File: src/rtl/input_frame_latch.sv
// Debounces both players' raw button lines and latches them once per frame
// strobe, holding the latched frame until game_logic reports completion.
module input_frame_latch #(
    parameter int INPUT_DEPTH     = 5,
    parameter int DEBOUNCE_CYCLES = 16
) (
    input  logic                   sys_clk,
    input  logic                   rst,
    input  logic [INPUT_DEPTH-1:0] p1_buttons,
    input  logic [INPUT_DEPTH-1:0] p2_buttons,
    input  logic                   frame_clk,
    input  logic                   done_gen,
    output logic [INPUT_DEPTH-1:0] p1_inputs,
    output logic [INPUT_DEPTH-1:0] p2_inputs,
    output logic                   inputs_valid,
    output logic [15:0]            frame_count,
    output logic [7:0]             overrun_count
);

    localparam int NBITS = 2 * INPUT_DEPTH;
    localparam int CW    = (DEBOUNCE_CYCLES > 2) ? $clog2(DEBOUNCE_CYCLES) : 1;
    localparam logic [CW-1:0] CNT_MAX = CW'(DEBOUNCE_CYCLES - 1);

    typedef enum logic {
        IDLE,
        WAIT_DONE
    } state_t;

    logic [NBITS-1:0] raw_all;
    logic [NBITS-1:0] stable_all;

    assign raw_all = {p2_buttons, p1_buttons};

    // Per-bit synchronizer and debounce filter. The counter only runs while the
    // synchronized bit disagrees with the stable value, and stops at CNT_MAX.
    generate
        for (genvar gi = 0; gi < NBITS; gi++) begin : g_bit
            logic          s1_reg;
            logic          s2_reg;
            logic          stable_reg;
            logic          stable_next;
            logic [CW-1:0] cnt_reg;
            logic [CW-1:0] cnt_next;

            always_comb begin
                cnt_next    = '0;
                stable_next = stable_reg;
                if (s2_reg != stable_reg) begin
                    if (cnt_reg == CNT_MAX) begin
                        stable_next = s2_reg;
                    end else begin
                        cnt_next = cnt_reg + 1'b1;
                    end
                end
            end

            always_ff @(posedge sys_clk or negedge rst) begin
                if (!rst) begin
                    s1_reg     <= 1'b0;
                    s2_reg     <= 1'b0;
                    stable_reg <= 1'b0;
                    cnt_reg    <= '0;
                end else begin
                    s1_reg     <= raw_all[gi];
                    s2_reg     <= s1_reg;
                    stable_reg <= stable_next;
                    cnt_reg    <= cnt_next;
                end
            end

            assign stable_all[gi] = stable_reg;
        end
    endgenerate

    logic       frame_s1_reg;
    logic       frame_s2_reg;
    logic       frame_d_reg;
    logic       done_s1_reg;
    logic       done_s2_reg;
    logic       done_d_reg;
    logic [1:0] warm_reg;
    logic       frame_armed_reg;
    logic       frame_armed_next;
    logic       frame_edge;
    logic       done_edge;

    // warm_reg[1] marks the point where frame_s2_reg reflects a real sample
    // rather than its reset value; a frame edge is only accepted after the
    // synchronized strobe has genuinely been seen low since reset.
    assign frame_armed_next = frame_armed_reg | (warm_reg[1] & ~frame_s2_reg);
    assign frame_edge       = frame_armed_reg & frame_s2_reg & ~frame_d_reg;
    assign done_edge        = done_s2_reg & ~done_d_reg;

    always_ff @(posedge sys_clk or negedge rst) begin
        if (!rst) begin
            frame_s1_reg    <= 1'b0;
            frame_s2_reg    <= 1'b0;
            frame_d_reg     <= 1'b0;
            done_s1_reg     <= 1'b0;
            done_s2_reg     <= 1'b0;
            done_d_reg      <= 1'b0;
            warm_reg        <= 2'b00;
            frame_armed_reg <= 1'b0;
        end else begin
            frame_s1_reg    <= frame_clk;
            frame_s2_reg    <= frame_s1_reg;
            frame_d_reg     <= frame_s2_reg;
            done_s1_reg     <= done_gen;
            done_s2_reg     <= done_s1_reg;
            done_d_reg      <= done_s2_reg;
            warm_reg        <= {warm_reg[0], 1'b1};
            frame_armed_reg <= frame_armed_next;
        end
    end

    state_t                 state_reg;
    state_t                 state_next;
    logic [INPUT_DEPTH-1:0] p1_reg;
    logic [INPUT_DEPTH-1:0] p1_next;
    logic [INPUT_DEPTH-1:0] p2_reg;
    logic [INPUT_DEPTH-1:0] p2_next;
    logic [15:0]            frame_count_reg;
    logic [15:0]            frame_count_next;
    logic [7:0]             overrun_count_reg;
    logic [7:0]             overrun_count_next;
    logic                   load;

    always_comb begin
        state_next         = state_reg;
        overrun_count_next = overrun_count_reg;
        load               = 1'b0;
        case (state_reg)
            IDLE: begin
                if (frame_edge) begin
                    load = 1'b1;
                end
            end
            WAIT_DONE: begin
                if (frame_edge && done_edge) begin
                    load = 1'b1;
                end else if (frame_edge) begin
                    if (overrun_count_reg != 8'hFF) begin
                        overrun_count_next = overrun_count_reg + 8'd1;
                    end
                end else if (done_edge) begin
                    state_next = IDLE;
                end
            end
            default: state_next = IDLE;
        endcase

        p1_next          = p1_reg;
        p2_next          = p2_reg;
        frame_count_next = frame_count_reg;
        if (load) begin
            p1_next          = stable_all[INPUT_DEPTH-1:0];
            p2_next          = stable_all[NBITS-1:INPUT_DEPTH];
            frame_count_next = frame_count_reg + 16'd1;
            state_next       = WAIT_DONE;
        end
    end

    always_ff @(posedge sys_clk or negedge rst) begin
        if (!rst) begin
            state_reg         <= IDLE;
            p1_reg            <= '0;
            p2_reg            <= '0;
            frame_count_reg   <= '0;
            overrun_count_reg <= '0;
        end else begin
            state_reg         <= state_next;
            p1_reg            <= p1_next;
            p2_reg            <= p2_next;
            frame_count_reg   <= frame_count_next;
            overrun_count_reg <= overrun_count_next;
        end
    end

    assign p1_inputs     = p1_reg;
    assign p2_inputs     = p2_reg;
    assign inputs_valid  = (state_reg == WAIT_DONE);
    assign frame_count   = frame_count_reg;
    assign overrun_count = overrun_count_reg;

endmodule

File: config.mk
export PLATFORM = asap7
export DESIGN_NAME = input_frame_latch
export DESIGN_NICKNAME = d
export VERILOG_FILES = /design/src/rtl/input_frame_latch.sv
export SDC_FILE = /design/constraint.sdc
export NUM_CORES = 1
export LEC_CHECK = 0
export ABC_AREA = 0
export BUFFER_PORTS_ARGS = -buffer_cell BUFx2_ASAP7_75t_R
export CAP_MARGIN = 15
export CORE_UTILIZATION = 45
export CORNER = BC
export CTS_BUF_LIST = BUFx8_ASAP7_75t_R
export CTS_CLUSTER_SIZE = 24
export DETAILED_ROUTE_END_ITERATION = 16
export PLACE_DENSITY = 0.65
export RECOVER_POWER = 25
export SKIP_LAST_GASP = 1
export SYNTH_ARGS = -nofsm -noshare
export SYNTH_HDL_FRONTEND = slang
export SYNTH_SLANG_ARGS = --single-unit
File: constraint.sdc
# times in ps, capacitances in fF
create_clock -name sys_clk -period 255 [get_ports sys_clk]
set_clock_uncertainty 20 [all_clocks]
set_input_delay 0 -clock sys_clk [delete_from_list [all_inputs] [get_ports sys_clk]]
set_output_delay 0 -clock sys_clk [all_outputs]
set_load 1 [all_outputs]
==> out/results.tsv <==
metric	value	unit
status	finished with violations	
violations	hold timing	
cts_buffer_depth	2	
dieArea	204.3	um2
routed-wl-m4	85	um
cp_max_fo	9	
period_minus_slack	223.4	ps
clock-sinks	114	
rsz0062_at_grt	false	
dr.pass1.iters	3	
globalplace.congestion	0.5144	
nets	656	
grt_use_m3	0.1335	
crit_required	267	ps
path_class	flop to flop	
root_buffer	BUFx8	
via_per_inst	5.533	
synthCells	383	
dpl.hpwl	673.4	um
maxCapViolations	0	
drive_gt1_frac	0.3863	
cp_slowest_stage_delay	54	ps
ant_nets	0	
holdCritPathClass	input pin to asynchronous set/reset pin	
die_w	14.29	um
core_area	148.9	um2
crit_path_end_kind	flop	
die_h	14.29	um
cts_tree	done	
cpMaxStageDelayCell	OR4x1	
critPathLaunchType	flop	
drt_iter0_drc	120	
path_cells	OR3x1 -> OR4x1 -> OR4x1 -> XNOR2x1	
syn_area_per_cell	0.1775	um2
tightest_slew	116.7	ps
clk_latency	46	ps
netlist_area	68.00	um2
wl_m2	380	um
grtUsagem4	0.03308	
finalWirelength	1.040	mm
wl_m3	535	um
power_density	17350	nW/um2
grt_pass1_wl	1.805	mm
largest_reg_flops	40	
ys_seq_area_frac	0.6355	
cp_data_arrival_time	235	ps
maxSlewViolCount	0	
grt_use_m2	0.1397	
fillers	763	
p_leak	40.35	nW
n_antenna_cell	0	
grtUsageTotal	0.06765	
yosysUniqueCellTypes	24	
post-route-period-util	0.8759	
peakVddDrop	5.199	mV
vias	4122	
synth_seq_cells	114	
fin_hold_ws	-1.744	ps
grt_pass1_vias	4024	
power	1.546	mW
synth_warnings	1	
setup_tns	0	ps
hold_viol	1	
cts.clk_slew.worst_paths	11	ps
pin_count	49	
initial_utilization	0.4566	
gr-max-usage-layer	M2	
wire_per_inst	1.396	um
drc_errors	0	
rows	45	
htreeDepth	4	
grt_max_degree	36	
cp_common_cell	OR4x1	
numPortBuffers	48	
fmax	4.477	GHz
slew-limit-headroom	0.6352	
setup_violations	0	
numCtsBuffers	17	
cts_resized	0	
grt_overflow	0	
synthToLayoutAreaGrowth	30.98	%
logic make-up (layout without fill, tap and decap cells):
family                    after synthesis  count (layout)  synth area share
DFF                                   114             114            0.6355
AOI/OAI and AO/OA                      39              39           0.06196
xor gates and xnor gates               37              37           0.08877
buffers and inverters                  65             223           0.04588
and+or+nand+nor                       127             127            0.1672
other                                   1             115         0.0006432
power by group:
group	switching, mW	internal [mW]	total, mW
clock network	0.269	0.386	0.655
logic	0.121	0.151	0.272
registers	0.0556	0.564	0.619
worst paths after layout:
check / to / cells past startpoint / from / slack (ps)
worst max-delay path: frame_count[10] / 4 / frame_armed_reg / 32
min in group sys_clk: frame_s1_reg / 7 / frame_clk / 3
worst min-delay path: g_bit[8].stable_reg / 5 / rst / -2
max in group asynchronous: g_bit[0].cnt_reg[1] / 6 / rst / 178
worst min register to register: g_bit[3].s2_reg / 1 / g_bit[3].s1_reg / 9
worst max register to register: frame_count[10] / 4 / frame_armed_reg / 32
through the flow:
stage               instances  area [um2]    util  setup WS, ps
floorplan                 497       72.99       -         50.97
global placement          636       79.17  0.5316         35.28
detailed placement        636       79.17  0.5316         33.63
CTS                       745       89.19  0.5988         31.18
global route              745       89.07  0.5980         23.49
finish                    745       89.07  0.5980         31.64
Yosys cell counts:
cell type,number,area (um2)
DFFASRHQNx1,114,43.22
XNOR2x1,7,1.225
OR3x1,20,1.750
BUFx2,2,0.1458
OR4x2,1,0.1166
OR3x2,2,0.2041
OR5x1,1,0.1166
TIEHIx1,1,0.04374
AND3x1,20,1.750
OR2x2,11,0.9623
XOR2x2,20,3.208
INVx1,60,2.624
OAI21x1,16,1.866
NOR2x1,4,0.3499
OA21x2,21,2.143
XNOR2x2,10,1.604
BUFx6f,2,0.2916
AND2x2,25,2.187
AOI21x1,1,0.1166
OR4x1,10,1.021
NAND2x1,32,2.799
AO21x1,1,0.08748
OR2x4,1,0.1166
INVx2,1,0.05832
placed cells by master, fill, tap and decap left out:
| cell type | count |
|---|---|
| BUFx3 | 1 |
| OR3x2 | 2 |
| AND2x2 | 25 |
| XOR2x2 | 20 |
| AOI21x1 | 1 |
| OAI21x1 | 16 |
| INVx1 | 61 |
| OR2x4 | 1 |
| DFFASRHQNx1 | 114 |
| XNOR2x1 | 7 |
| AND3x1 | 20 |
| OR4x2 | 1 |
| OR2x2 | 11 |
| OR5x1 | 1 |
| BUFx2 | 129 |
| INVx4 | 2 |
| NAND2x1 | 32 |
| XNOR2x2 | 10 |
| INVx2 | 6 |
| INVx3 | 3 |
| TIEHIx1 | 115 |
| OA21x2 | 21 |
| NOR2x1 | 4 |
| BUFx8 | 21 |
| OR4x1 | 10 |
| AO21x1 | 1 |
| OR3x1 | 20 |
repair_timing:
action	CTS	global route
setup endpoints to repair	0	0
hold buffers	77	0
endpoints found under the hold margin	47	0
setup buffers	0	0
routing by layer:
metal  up-vias  share of wire
M2        2321           0.37
M4          42          0.082
M6           0              0
M5           0          0.037
M7           -              0
M3         167           0.51
M1        1592              -
critical path, delay by kind of cell (launching register included):
kind | cells | cell delay [ps]
XOR/XNOR | 1 | 10
AND/OR/NAND/NOR | 3 | 131
flip-flops | 1 | 45
final cells by class:
cell class	instances	area, um2	area share
clock inverter	11	0.7290	0.008185
tap	90	2.624	0.02946
timing repair buffer	130	9.492	0.1066
clock buffer	21	3.674	0.04125
inverter	61	2.683	0.03012
multi-input combinational	203	21.62	0.2428
sequential	114	43.22	0.4852
tie	115	5.030	0.05647
(Power assumes the default switching activity.)
